===== src/rtl/bcd_updown_display_pkg.sv =====
// Shared constants for the BCD up/down display: digit width and the
// active-low 7-segment patterns, ordered {g,f,e,d,c,b,a}.
package bcd_updown_display_pkg;

   localparam int BCD_W = 4;

   localparam logic [6:0] SEG_0     = 7'b1000000;
   localparam logic [6:0] SEG_1     = 7'b1111001;
   localparam logic [6:0] SEG_2     = 7'b0100100;
   localparam logic [6:0] SEG_3     = 7'b0110000;
   localparam logic [6:0] SEG_4     = 7'b0011001;
   localparam logic [6:0] SEG_5     = 7'b0010010;
   localparam logic [6:0] SEG_6     = 7'b0000010;
   localparam logic [6:0] SEG_7     = 7'b1111000;
   localparam logic [6:0] SEG_8     = 7'b0000000;
   localparam logic [6:0] SEG_9     = 7'b0010000;
   localparam logic [6:0] SEG_BLANK = 7'b1111111;

   function automatic logic [6:0] seg7_encode(input logic [BCD_W-1:0] digit);
      logic [6:0] pattern;
      case (digit)
         4'd0:    pattern = SEG_0;
         4'd1:    pattern = SEG_1;
         4'd2:    pattern = SEG_2;
         4'd3:    pattern = SEG_3;
         4'd4:    pattern = SEG_4;
         4'd5:    pattern = SEG_5;
         4'd6:    pattern = SEG_6;
         4'd7:    pattern = SEG_7;
         4'd8:    pattern = SEG_8;
         4'd9:    pattern = SEG_9;
         default: pattern = SEG_BLANK;
      endcase
      return pattern;
   endfunction

endpackage


===== src/rtl/bcd_updown_display_debounce_edge.sv =====
// One button path: 2-flop synchronizer, saturating stability counter and
// rising-edge detect on the debounced level. step is a 1-cycle pulse.
module debounce_edge #(
   parameter int DEBOUNCE_CYCLES = 65535
) (
   input  logic sysclock,
   input  logic reset,
   input  logic raw,
   output logic step
);

   localparam int CNT_W = $clog2(DEBOUNCE_CYCLES + 1);
   localparam logic [CNT_W-1:0] CNT_MAX = CNT_W'(DEBOUNCE_CYCLES);

   logic             sync1_q, sync1_d;
   logic             sync2_q, sync2_d;
   logic             clean_prev_q, clean_prev_d;
   logic [CNT_W-1:0] cnt_q, cnt_d;
   logic             clean;

   always_comb begin
      sync1_d = raw;
      sync2_d = sync1_q;
      cnt_d   = '0;
      if (sync2_q) begin
         cnt_d = (cnt_q == CNT_MAX) ? cnt_q : cnt_q + CNT_W'(1);
      end
      // Gate with the synced input so a release drops clean without waiting for the counter.
      clean        = sync2_q && (cnt_q == CNT_MAX);
      clean_prev_d = clean;
      step         = clean & ~clean_prev_q;
   end

   always_ff @(posedge sysclock) begin
      if (reset) begin
         sync1_q      <= 1'b0;
         sync2_q      <= 1'b0;
         cnt_q        <= '0;
         clean_prev_q <= 1'b0;
      end else begin
         sync1_q      <= sync1_d;
         sync2_q      <= sync2_d;
         cnt_q        <= cnt_d;
         clean_prev_q <= clean_prev_d;
      end
   end

endmodule


===== src/rtl/bcd_updown_display.sv =====
// N-digit BCD up/down counter fed by two debounced buttons, with wrap or
// saturate at the limits and a multiplexed active-low 7-segment output.
module bcd_updown_display
   import bcd_updown_display_pkg::*;
#(
   parameter int NUM_DIGITS      = 4,
   parameter int DEBOUNCE_CYCLES = 65535,
   parameter int REFRESH_DIV     = 65536,
   parameter int BLANK_LEADING   = 0
) (
   input  logic                        sysclock,
   input  logic                        reset,
   input  logic                        btn_up,
   input  logic                        btn_down,
   input  logic                        mode_wrap,
   output logic [BCD_W*NUM_DIGITS-1:0] count_bcd,
   output logic                        overflow,
   output logic                        underflow,
   output logic [NUM_DIGITS-1:0]       anode,
   output logic [7:0]                  segs
);

   localparam int CW = BCD_W * NUM_DIGITS;
   localparam int IW = (NUM_DIGITS > 1) ? $clog2(NUM_DIGITS) : 1;
   localparam int RW = (REFRESH_DIV > 1) ? $clog2(REFRESH_DIV) : 1;
   localparam logic [IW-1:0] IDX_LAST = IW'(NUM_DIGITS - 1);
   localparam logic [RW-1:0] RF_LAST  = RW'(REFRESH_DIV - 1);

   logic step_up, step_down;

   debounce_edge #(.DEBOUNCE_CYCLES(DEBOUNCE_CYCLES)) u_db_up (
      .sysclock (sysclock),
      .reset    (reset),
      .raw      (btn_up),
      .step     (step_up)
   );

   debounce_edge #(.DEBOUNCE_CYCLES(DEBOUNCE_CYCLES)) u_db_down (
      .sysclock (sysclock),
      .reset    (reset),
      .raw      (btn_down),
      .step     (step_down)
   );

   logic [CW-1:0]         count_q, count_d, count_inc, count_dec;
   logic                  overflow_q, overflow_d, underflow_q, underflow_d;
   logic                  all9, all0;
   logic [RW-1:0]         refresh_q, refresh_d;
   logic [IW-1:0]         idx_q, idx_d;
   logic [NUM_DIGITS-1:0] blank;
   logic [BCD_W-1:0]      sel_digit;

   // Ripple carry/borrow: a digit moves only when every lower digit is at its limit.
   always_comb begin : ripple
      logic             cy, bw;
      logic [BCD_W-1:0] d;
      cy        = 1'b1;
      bw        = 1'b1;
      d         = '0;
      count_inc = count_q;
      count_dec = count_q;
      for (int i = 0; i < NUM_DIGITS; i++) begin
         d = count_q[BCD_W*i +: BCD_W];
         if (cy) count_inc[BCD_W*i +: BCD_W] = (d == 4'd9) ? 4'd0 : d + 4'd1;
         if (bw) count_dec[BCD_W*i +: BCD_W] = (d == 4'd0) ? 4'd9 : d - 4'd1;
         cy = cy & (d == 4'd9);
         bw = bw & (d == 4'd0);
      end
      all9 = cy;
      all0 = bw;
   end

   always_comb begin
      count_d     = count_q;
      overflow_d  = 1'b0;
      underflow_d = 1'b0;
      if (step_up && !step_down) begin
         overflow_d = all9;
         if (!all9 || mode_wrap) count_d = count_inc;
      end else if (step_down && !step_up) begin
         underflow_d = all0;
         if (!all0 || mode_wrap) count_d = count_dec;
      end
   end

   always_comb begin
      refresh_d = refresh_q + RW'(1);
      idx_d     = idx_q;
      if (refresh_q == RF_LAST) begin
         refresh_d = '0;
         idx_d     = (idx_q == IDX_LAST) ? '0 : idx_q + IW'(1);
      end
   end

   always_ff @(posedge sysclock) begin
      if (reset) begin
         count_q     <= '0;
         overflow_q  <= 1'b0;
         underflow_q <= 1'b0;
         refresh_q   <= '0;
         idx_q       <= '0;
      end else begin
         count_q     <= count_d;
         overflow_q  <= overflow_d;
         underflow_q <= underflow_d;
         refresh_q   <= refresh_d;
         idx_q       <= idx_d;
      end
   end

   // Blank a digit when it and everything above it is zero; digit 0 always shows.
   always_comb begin : blanking
      logic z;
      z     = 1'b1;
      blank = '0;
      for (int i = NUM_DIGITS - 1; i >= 0; i--) begin
         z        = z & (count_q[BCD_W*i +: BCD_W] == 4'd0);
         blank[i] = (BLANK_LEADING != 0) && (i != 0) && z;
      end
   end

   always_comb begin
      sel_digit    = count_q[idx_q*BCD_W +: BCD_W];
      anode        = '1;
      anode[idx_q] = 1'b0;
      segs         = {1'b1, blank[idx_q] ? SEG_BLANK : seg7_encode(sel_digit)};
   end

   assign count_bcd = count_q;
   assign overflow  = overflow_q;
   assign underflow = underflow_q;

endmodule


===== config.mk =====
export PLATFORM = asap7
export DESIGN_NAME = bcd_updown_display
export DESIGN_NICKNAME = d
export VERILOG_FILES = /design/src/rtl/bcd_updown_display_pkg.sv /design/src/rtl/bcd_updown_display_debounce_edge.sv /design/src/rtl/bcd_updown_display.sv
export SDC_FILE = /design/constraint.sdc
export NUM_CORES = 1
export LEC_CHECK = 0
export ABC_AREA = 1
export BUFFER_PORTS_ARGS = -buffer_cell BUFx2_ASAP7_75t_R
export CAP_MARGIN = 20
export CORE_UTILIZATION = 42
export CORNER = WC
export CTS_CLUSTER_DIAMETER = 5
export CTS_CLUSTER_SIZE = 40
export DETAILED_ROUTE_END_ITERATION = 10
export PLACE_DENSITY = 0.62
export RECOVER_POWER = 50
export SETUP_SLACK_MARGIN = 15.0
export SYNTH_ARGS = -nofsm -noshare
export SYNTH_HDL_FRONTEND = slang
export SYNTH_SLANG_ARGS = --single-unit

===== constraint.sdc =====
# times in ps, capacitances in fF
create_clock -name sysclock -period 910 [get_ports sysclock]
set_input_delay 91 -clock sysclock [delete_from_list [all_inputs] [get_ports sysclock]]
set_output_delay 91 -clock sysclock [all_outputs]
set_load 2 [all_outputs]

==> results.py, run 1 <==
metrics = {
    "clock_network": {
        "cts_setup_buffers": 0,
        "htree_levels": 3,
        "cts_sinks": 74,
        "path_clk_slew_ps": 39,
        "numCtsBuffers": 9,
        "ctsLongestPathBuffers": 2,
        "holdBufCountCts": 0,
        "cts_resized": 0,
        "clk_latency_ps": 94,
        "cts-root-buf": "BUFx4",
        "cts_tree": "built",
    },
    "routing": {
        "antenna_left": 0,
        "drcViolationCount": 0,
        "firstDrtPassIters": 4,
        "drt_iter0_markers": 89,
        "vias": 4203,
        "routed_wirelength_mm": 1.06,
        "routed_via_density": 6.28,
        "avgRoutedWirePerCell_um": 1.58,
    },
    "run_status": {
        "status": "complete, no violations",
    },
    "worst_setup_path": {
        "cp_data_arrival_time_ps": 585,
        "critPathBufInv": 3,
        "cp-start-kind": "flip-flop",
        "cpLargestDelayFamily": "compound AO/OA/AOI/OAI gates",
        "required_ps": 819,
        "cp-end-kind": "output pin",
        "crit_slowest_cell": "DFFHQNx1",
        "crit_path_max_fanout": 7,
        "critical_path_class": "flip-flop to output pin",
        "crit_top_cell": "INVx2",
        "path_cells": "INVx2, NOR2x1, NAND2x1, OAI21x1, AO21x1, AOI21x1, AND2x2, INVx2, OA211x2, BUFx2",
        "cpPeakStageDelay_ps": 120,
    },
    "timing": {
        "final.setup.tns_ps": 0,
        "clock.fmax_ghz": 1.48,
        "rsz0062_at_grt": "false",
        "slew_viol_final": 0,
        "hold_viol": 0,
        "post-route-min-period_ps": 676,
        "fin_skew_ps": 6.52,
        "tightest_slew_ps": 160,
        "relSlewSlack_pct": 50.1,
        "setup_violations": 0,
        "period_share_pct": 74.3,
    },
    "floorplanning": {
        "rows": 46,
        "core-area_um2": 155,
        "start_util_pct": 42.5,
        "pin_count": 35,
        "dieArea_um2": 211,
        "dieHeight_um": 14.5,
        "die_x_um": 14.5,
    },
    "grt": {
        "grt_pass1_wl_mm": 1.81,
        "grt_max_degree": 19,
        "first_global_vias": 4055,
        "track_usage_pct": 6.56,
        "grt-ovfl-total": 0,
    },
    "final_layout": {
        "final_core_util_pct": 46.0,
        "area.growth.synth_to_final_pct": 8.12,
        "nNetsFinal": 577,
        "final_cell_mix": "INVx1 (84), NOR2x1 (77), DFFHQNx1 (74), NAND2x1 (48), BUFx2 (35)",
        "antennaDiodeCount": 0,
        "layout-drive-gt1-share_pct": 25.3,
        "final_common_cell": "INVx1",
        "final_cells": 669,
    },
    "placement": {
        "globalplace.congestion": 0.551,
        "port_buffers": 33,
        "dpl.hpwl_um": 814,
        "dp_cells": 653,
    },
    "logic_synthesis": {
        "synth_seq_cells": 74,
        "synthesis.nets": 546,
        "yosys_warnings": 1,
        "yosys.area_share.simple_pct": 36.9,
        "ys_types": 34,
        "synth_xor_area_share_pct": 4.41,
        "syn_inst": 541,
        "syn_area_per_cell_um2": 0.122,
        "synthAdderAreaFrac_pct": 0,
        "synth.yosys.seq_area_share_pct": 32.8,
        "synth-compound-area-share_pct": 17.6,
        "synth_area_um2": 65.9,
        "ys.flop_type": "DFFHQNx1",
        "synth-async-reset-ratio_pct": 0,
        "synth_comb_area_leader": "simple AND/OR/NAND/NOR gates",
    },
    "power": {
        "p_leak_nw": 929,
        "power_density_nw_per_um2": 1990,
        "vdd_drop_max_uv": 799,
    },
    "worst_hold_path": {
        "holdCritPathClass": "input port to flip-flop",
    },
    "job": {
        "cap_violations": 0,
    },
}
## registers in the layout, indices dropped and copies added (netlist names)
name / count
count_bcd: 16
idx_q: 2
overflow: 1
refresh_q: 16
u_db_down.clean_prev_q: 1
u_db_down.cnt_q: 16
u_db_down.sync1_q: 1
u_db_down.sync2_q: 1
u_db_up.clean_prev_q: 1
u_db_up.cnt_q: 16
u_db_up.sync1_q: 1
u_db_up.sync2_q: 1
underflow: 1
## metal layers
metal	vias to the layer above	wire length [um]	GRT usage (%)
M5	0	27	2.49
M3	169	493	12.2
M6	0	0	0
M1	1778	-	-
M7	-	0	0
M4	26	87	2.40
M2	2230	450	15.1
## Yosys cell counts, drive strengths merged (2+ instances only)
master / n / area share (%)
AND2: 26 / 3.6
AND3: 27 / 3.9
AND4: 5 / 0.77
AO21: 31 / 4.1
AOI21: 23 / 4.1
AOI211: 4 / 1.1
AOI22: 5 / 1.1
BUF: 15 / 2.2
DFFHQN: 74 / 33
INV: 88 / 6.0
NAND2: 57 / 8.5
NAND3: 8 / 2.3
NOR2: 83 / 12
NOR3: 13 / 3.2
OA21: 24 / 3.7
OA211: 3 / 0.53
OAI21: 16 / 2.8
OR2: 4 / 0.53
OR3: 10 / 1.3
OR4: 5 / 0.77
XNOR2: 2 / 0.49
XOR2: 16 / 3.9
## worst paths after layout
check,endpoint,slack [ps],startpoint,cells past startpoint
worst max register to register,count_bcd[9],259,u_db_up.cnt_q[2],12
worst max-delay path,segs[2],234,idx_q[0],10
worst min register to register,u_db_down.sync2_q,73,u_db_down.sync1_q,1
worst min-delay path,u_db_down.sync1_q,26,btn_down,2
## through the flow
step | hold slack (ps) | total power [mW] | setup slack [ps] | area, um^2
after global placement | 74.0 | 0.0838 | 351 | 69.6
after floorplan | 71.7 | 0.0834 | 384 | 65.9
after global routing | 18.0 | 0.145 | 205 | 71.2
after detailed placement | 74.0 | 0.0838 | 344 | 69.6
after CTS | 22.5 | 0.143 | 234 | 71.8
final | 25.7 | 0.142 | 234 | 71.2
## cells by family (layout without fill, tap and decap cells)
kind of cell,count (synthesis),in the layout
XOR/XNOR,18,18
AO/OA/AOI/OAI,107,107
buffers and inverters,103,139
AND/OR/NAND/NOR,238,238
flip-flops,74,74
other,1,1
## final cells by class
type	count	area [um^2]
sequential	74	21.6
tie	1	0.0437
tap	92	2.68
clock inverter	3	0.292
timing repair buffer	35	2.55
fill	780	83.7
inverter	88	3.91
clock buffer	13	1.88
multi-input combinational	363	38.3
## where the power goes
group | internal, mW | switching (mW)
clock network | 0.0329 | 0.0281
registers | 0.0758 | 0.000372
logic | 0.00118 | 0.00233
total | 0.110 | 0.0308
(Power assumes the default switching activity.)
==> run 2, diff against run 1 <==
Clock period 910 ps to 630 ps, I/O delays scaled along.
==> run 2 against run 1 <==
  * Highest routed layer unchanged
  * Critical path type unchanged
  * Largest power group unchanged
  * Worst hold slack improved by 0.51 ps
  * Sequential cell count is the same
  * Sequential power is 44% higher
  * Register-to-register slack got worse by 220 ps
==> results.py, run 2 (synthesis results as in run 1) <==
metrics = {
    "run_status": {
        "status": "complete, no violations",
    },
    "timing": {
        "post-route-min-period_ps": 600,
        "slew_viol_final": 0,
        "period_share_pct": 95.3,
        "fin_ws_ps": 29.6,
        "hold_viol": 0,
        "final.setup.tns_ps": 0,
        "rsz0062_at_grt": "true",
        "clock.fmax_ghz": 1.67,
        "relSlewSlack_pct": 50.9,
        "setup_violations": 0,
        "tightest_slew_ps": 157,
        "fin_skew_ps": 7.72,
    },
    "clock_network": {
        "ctsLongestPathBuffers": 2,
        "clk_latency_ps": 94,
        "htree_levels": 3,
        "cts_sinks": 74,
        "path_clk_slew_ps": 34,
        "cts_tree": "built",
        "cts-root-buf": "BUFx4",
        "numCtsBuffers": 9,
    },
    "power": {
        "pwr-share-comb_pct": 3.0,
        "p_clk_share_pct": 42.3,
        "sequentialPowerShare_pct": 54.8,
        "total_power_uw": 201,
        "switching_share_pct": 21.6,
        "intPower_uw": 157,
        "vdd_drop_max_uv": 1030,
        "p_leak_nw": 958,
        "p_sw_uw": 43.5,
        "power_density_nw_per_um2": 2780,
    },
    "floorplanning": {
        "core-area_um2": 155,
        "dieHeight_um": 14.5,
        "pin_count": 35,
        "start_util_pct": 42.5,
        "rows": 46,
        "dieArea_um2": 211,
        "die_x_um": 14.5,
    },
    "job": {
        "cap_violations": 0,
    },
    "routing": {
        "drt_iter0_markers": 99,
        "avgRoutedWirePerCell_um": 1.59,
        "vias": 4240,
        "routed_wirelength_mm": 1.09,
        "routed_via_density": 6.21,
        "antenna_left": 0,
        "firstDrtPassIters": 3,
        "drcViolationCount": 0,
    },
    "grt": {
        "first_global_vias": 4124,
        "grt-ovfl-total": 0,
        "grt_pass1_wl_mm": 1.83,
        "grt_max_degree": 19,
        "track_usage_pct": 6.67,
    },
    "worst_setup_path": {
        "cp-start-kind": "flip-flop",
        "r2r-start": "u_db_up.cnt_q[2]",
        "r2r_setup_slack_ps": 43,
        "required_ps": 567,
        "reg2reg_to": "count_bcd[9]",
        "cp_data_arrival_time_ps": 537,
        "crit_path_max_fanout": 5,
        "cpLargestDelayFamily": "simple AND/OR/NAND/NOR gates",
        "critical_path_class": "flip-flop to output pin",
        "reg2regPathDepth": 12,
        "critPathBufInv": 3,
        "path_cells": "NOR2x1, AND2x2, OR4x1, INVx1, AND2x4, INVx2, OA211x2, BUFx2",
        "crit_slowest_cell": "DFFHQNx1",
        "cpPeakStageDelay_ps": 104,
        "cp-end-kind": "output pin",
    },
    "worst_hold_path": {
        "min_to": "u_db_up.sync1_q",
        "holdCritPathClass": "input port to flip-flop",
        "whs_path_depth": 3,
        "min_from": "btn_up",
    },
    "placement": {
        "dpl.hpwl_um": 816,
        "globalplace.congestion": 0.549,
        "place_ws_ps": 64.7,
        "port_buffers": 33,
    },
    "final_layout": {
        "n_fill_cell": 797,
        "layout-drive-gt1-share_pct": 27.7,
        "area.growth.synth_to_final_pct": 9.96,
        "antennaDiodeCount": 0,
        "nNetsFinal": 591,
        "final_common_cell": "INVx1",
        "final_cell_mix": "INVx1 (83), NOR2x1 (75), DFFHQNx1 (74), NAND2x1 (47), BUFx2 (45)",
    },
}
-- run 2: cell types whose count changed in the layout (fill, tap and decap cells not counted), sizes merged --
cell / previous run / this run
INV: 91 / 90
BUF: 48 / 63
-- run 2: worst max path at each step --
stage               depth (start not counted)        startpoint            to  slack, ps
finish                                      8          idx_q[0]       segs[2]         30
CTS                                         9          idx_q[0]       segs[2]         18
floorplan                                  11          idx_q[0]       segs[2]        132
global placement                           12  u_db_up.cnt_q[9]  count_bcd[9]         75
global route                                9          idx_q[0]       segs[2]          6
detailed placement                         12  u_db_up.cnt_q[5]  count_bcd[9]         65
-- run 2: tightest hold or removal path, cell delays in order --
cell    delay, ps
BUFx2          23
BUFx2          27
AND2x2         29
-- run 2: repair_timing --
| action | 4_1_cts | 5_1_grt |
|---|---|---|
| pin swaps | 0 | 2 |
| setup endpoints to repair | 7 | 7 |
| hold endpoints to repair | 2 | 0 |
| setup buffers | 5 | 5 |
| hold buffers | 2 | 0 |
| gates resized for setup | 1 | 4 |
-- run 2: metal layers --
layer  share of wire, %  track usage [%]  wire length [um]  up-vias
M5                  1.7             1.76                19        0
M4                  7.7             2.69                84       23
M2                   43             15.5               470     2258
M1                    -                -                 -     1805
M6                    0                0                 0        0
M7                    0                0                 0        -
M3                   47             12.6               512      154
-- run 2: cell type report --
type                            count  area (um^2)  area share [%]
Tie cell                            1       0.0437          0.0604
Tap cell                           92         2.68            3.70
Sequential cell                    74         21.6            29.8
Inverter                           88         3.92            5.42
Timing Repair Buffer               49         3.63            5.01
Multi-Input combinational cell    363         38.5            53.2
Clock inverter                      2        0.146           0.201
Clock buffer                       14         1.91            2.64
-- run 2: power groups by stage --
stage               clock network [mW]  logic [mW]  registers [mW]
floorplan                            0     0.00540           0.115
finish                          0.0851     0.00601           0.110
detailed placement                   0     0.00590           0.115
global route                    0.0903     0.00635           0.110
CTS                             0.0864     0.00609           0.110
global placement                     0     0.00584           0.115
-- run 2: through the flow --
stage | hold slack, ps | cell area [um^2] | instances | utilization [%]
after floorplan | 71.7 | 65.9 | 541 | -
after global placement | 73.6 | 69.8 | 655 | 45.0
after detailed placement | 74.1 | 69.8 | 655 | 45.0
after CTS | 24.0 | 72.4 | 678 | 46.8
after global routing | 18.5 | 72.4 | 683 | 46.7
final | 26.2 | 72.4 | 683 | 46.7
==> run 3, diff against run 2 <==
Settings changed: PLACE_DENSITY 0.62 to not set, PLACE_DENSITY_LB_ADDON set to 0.1.
==> run 3 against run 2 <==
  * Routed wire length up 1.0%
  * Largest power group unchanged
  * Fmax is 0.90% higher
  * Highest routed layer unchanged
  * Register-to-register slack worse by 7 ps
  * Non-clock buffer count increased by 1
  * Cell area is 0.83% higher
  * Critical path depth is 2 higher
  * Combinational power is 3.5% higher
  * Final cell count up 0.15%
  * Sequential power about the same
  * Count of clock-buffer cells in the layout rose by 2
==> results.py, run 3 (synthesis results as in run 1) <==
metrics = {
    "run_status": {
        "status": "complete, no violations",
    },
    "timing": {
        "relSlewSlack_pct": 53.3,
        "fin_ws_ps": 35.0,
        "setup_violations": 0,
        "post-route-min-period_ps": 595,
        "slew_viol_final": 0,
        "fin_skew_ps": 6.81,
        "final.setup.tns_ps": 0,
        "tightest_slew_ps": 149,
        "holdWs_ps": 16.5,
        "period_share_pct": 94.4,
        "rsz0062_at_grt": "false",
        "hold_viol": 0,
        "clock.fmax_ghz": 1.68,
    },
    "routing": {
        "routed_wirelength_mm": 1.10,
        "firstDrtPassIters": 3,
        "vias": 4185,
        "antenna_left": 0,
        "drcViolationCount": 0,
        "routed_via_density": 6.12,
        "drt_iter0_markers": 82,
        "avgRoutedWirePerCell_um": 1.61,
    },
    "final_layout": {
        "final_core_util_pct": 47.1,
        "n_fill_cell": 830,
        "final_common_cell": "INVx1",
        "fin_area_um2": 73.0,
        "final_cell_mix": "INVx1 (84), NOR2x1 (75), DFFHQNx1 (73), BUFx2 (48), NAND2x1 (47)",
        "antennaDiodeCount": 0,
        "final_cells": 684,
        "layout-drive-gt1-share_pct": 27.9,
        "area.growth.synth_to_final_pct": 10.9,
        "nNetsFinal": 592,
    },
    "worst_setup_path": {
        "critical_path_class": "flip-flop to output pin",
        "cp-start-kind": "flip-flop",
        "crit_path_max_fanout": 4,
        "required_ps": 567,
        "cp_data_arrival_time_ps": 532,
        "cp-end-kind": "output pin",
    },
    "clock_network": {
        "clk_latency_ps": 93,
        "numCtsBuffers": 9,
        "htree_levels": 3,
        "cts_sinks": 74,
        "cts_tree": "built",
        "cts-root-buf": "BUFx4",
        "path_clk_slew_ps": 34,
        "ctsLongestPathBuffers": 2,
    },
    "placement": {
        "place_area_um2": 70.0,
        "dp_cells": 657,
        "port_buffers": 33,
        "place_ws_ps": 66.1,
        "dpl.hpwl_um": 833,
        "globalplace.congestion": 0.548,
    },
    "floorplanning": {
        "rows": 46,
        "dieHeight_um": 14.5,
        "core-area_um2": 155,
        "dieArea_um2": 211,
        "start_util_pct": 42.5,
        "pin_count": 35,
        "die_x_um": 14.5,
    },
    "grt": {
        "first_global_vias": 4138,
        "grt_pass1_wl_mm": 1.83,
        "track_usage_pct": 6.70,
        "grt-ovfl-total": 0,
        "grt_max_degree": 13,
    },
    "power": {
        "total_power_uw": 218,
        "power_density_nw_per_um2": 2990,
        "vdd_drop_max_uv": 1020,
        "p_leak_nw": 968,
    },
    "worst_hold_path": {
        "holdCritPathClass": "input port to flip-flop",
    },
    "job": {
        "cap_violations": 0,
    },
}
==> run 3: final timing paths <==
check | slack [ps] | end | from | cells after the start
min | 16 | idx_q[0] | reset | 2
min reg2reg | 68 | u_db_down.sync2_q | u_db_down.sync1_q | 1
max reg2reg | 36 | count_bcd[9] | u_db_up.cnt_q[2] | 12
max | 35 | segs[2] | idx_q[0] | 10
==> run 3: critical path, cell delays in order (launching register included) <==
cell	delay, ps
DFFHQNx1	97
INVx2	26
NOR2x1	36
NAND2x1	29
OAI21x1	22
AO21x1	39
AOI21x1	36
AND2x4	44
INVx2	18
OA211x2	56
BUFx2	36
==> run 3: final cells by class <==
class	count	area (um^2)	area share, %
tie	1	0.0437	0.0599
inverter	88	3.91	5.35
timing repair buffer	50	3.73	5.11
sequential	74	21.6	29.6
clock buffer	16	2.55	3.49
tap	92	2.68	3.67
multi-input combinational	363	38.5	52.7
==> run 3: report_power, final <==
part	switching [mW]	leakage [nW]	internal [mW]
combinational	0.00347	731	0.00202
clock	0.0395	48.8	0.0620
sequential	0.000536	188	0.110
==> run 3: routing by layer <==
metal | global-route usage (%) | wire length, um | up-vias | part of all wire [%]
M7 | 0 | 0 | - | 0
M6 | 0 | 0 | 0 | 0
M5 | 2.15 | 25 | 0 | 2.3
M4 | 2.37 | 66 | 29 | 6.0
M3 | 13.2 | 524 | 109 | 48
M2 | 14.9 | 482 | 2240 | 44
M1 | - | - | 1807 | -
==> run 3: repair_timing <==
action | 4_1_cts | 5_1_grt
endpoints found under the setup margin | 7 | 5
resized for setup | 3 | 1
hold buffers | 2 | 0
pin swaps | 2 | 0
endpoints found under the hold margin | 2 | 0
setup buffers | 4 | 5
gates cloned | 0 | 0
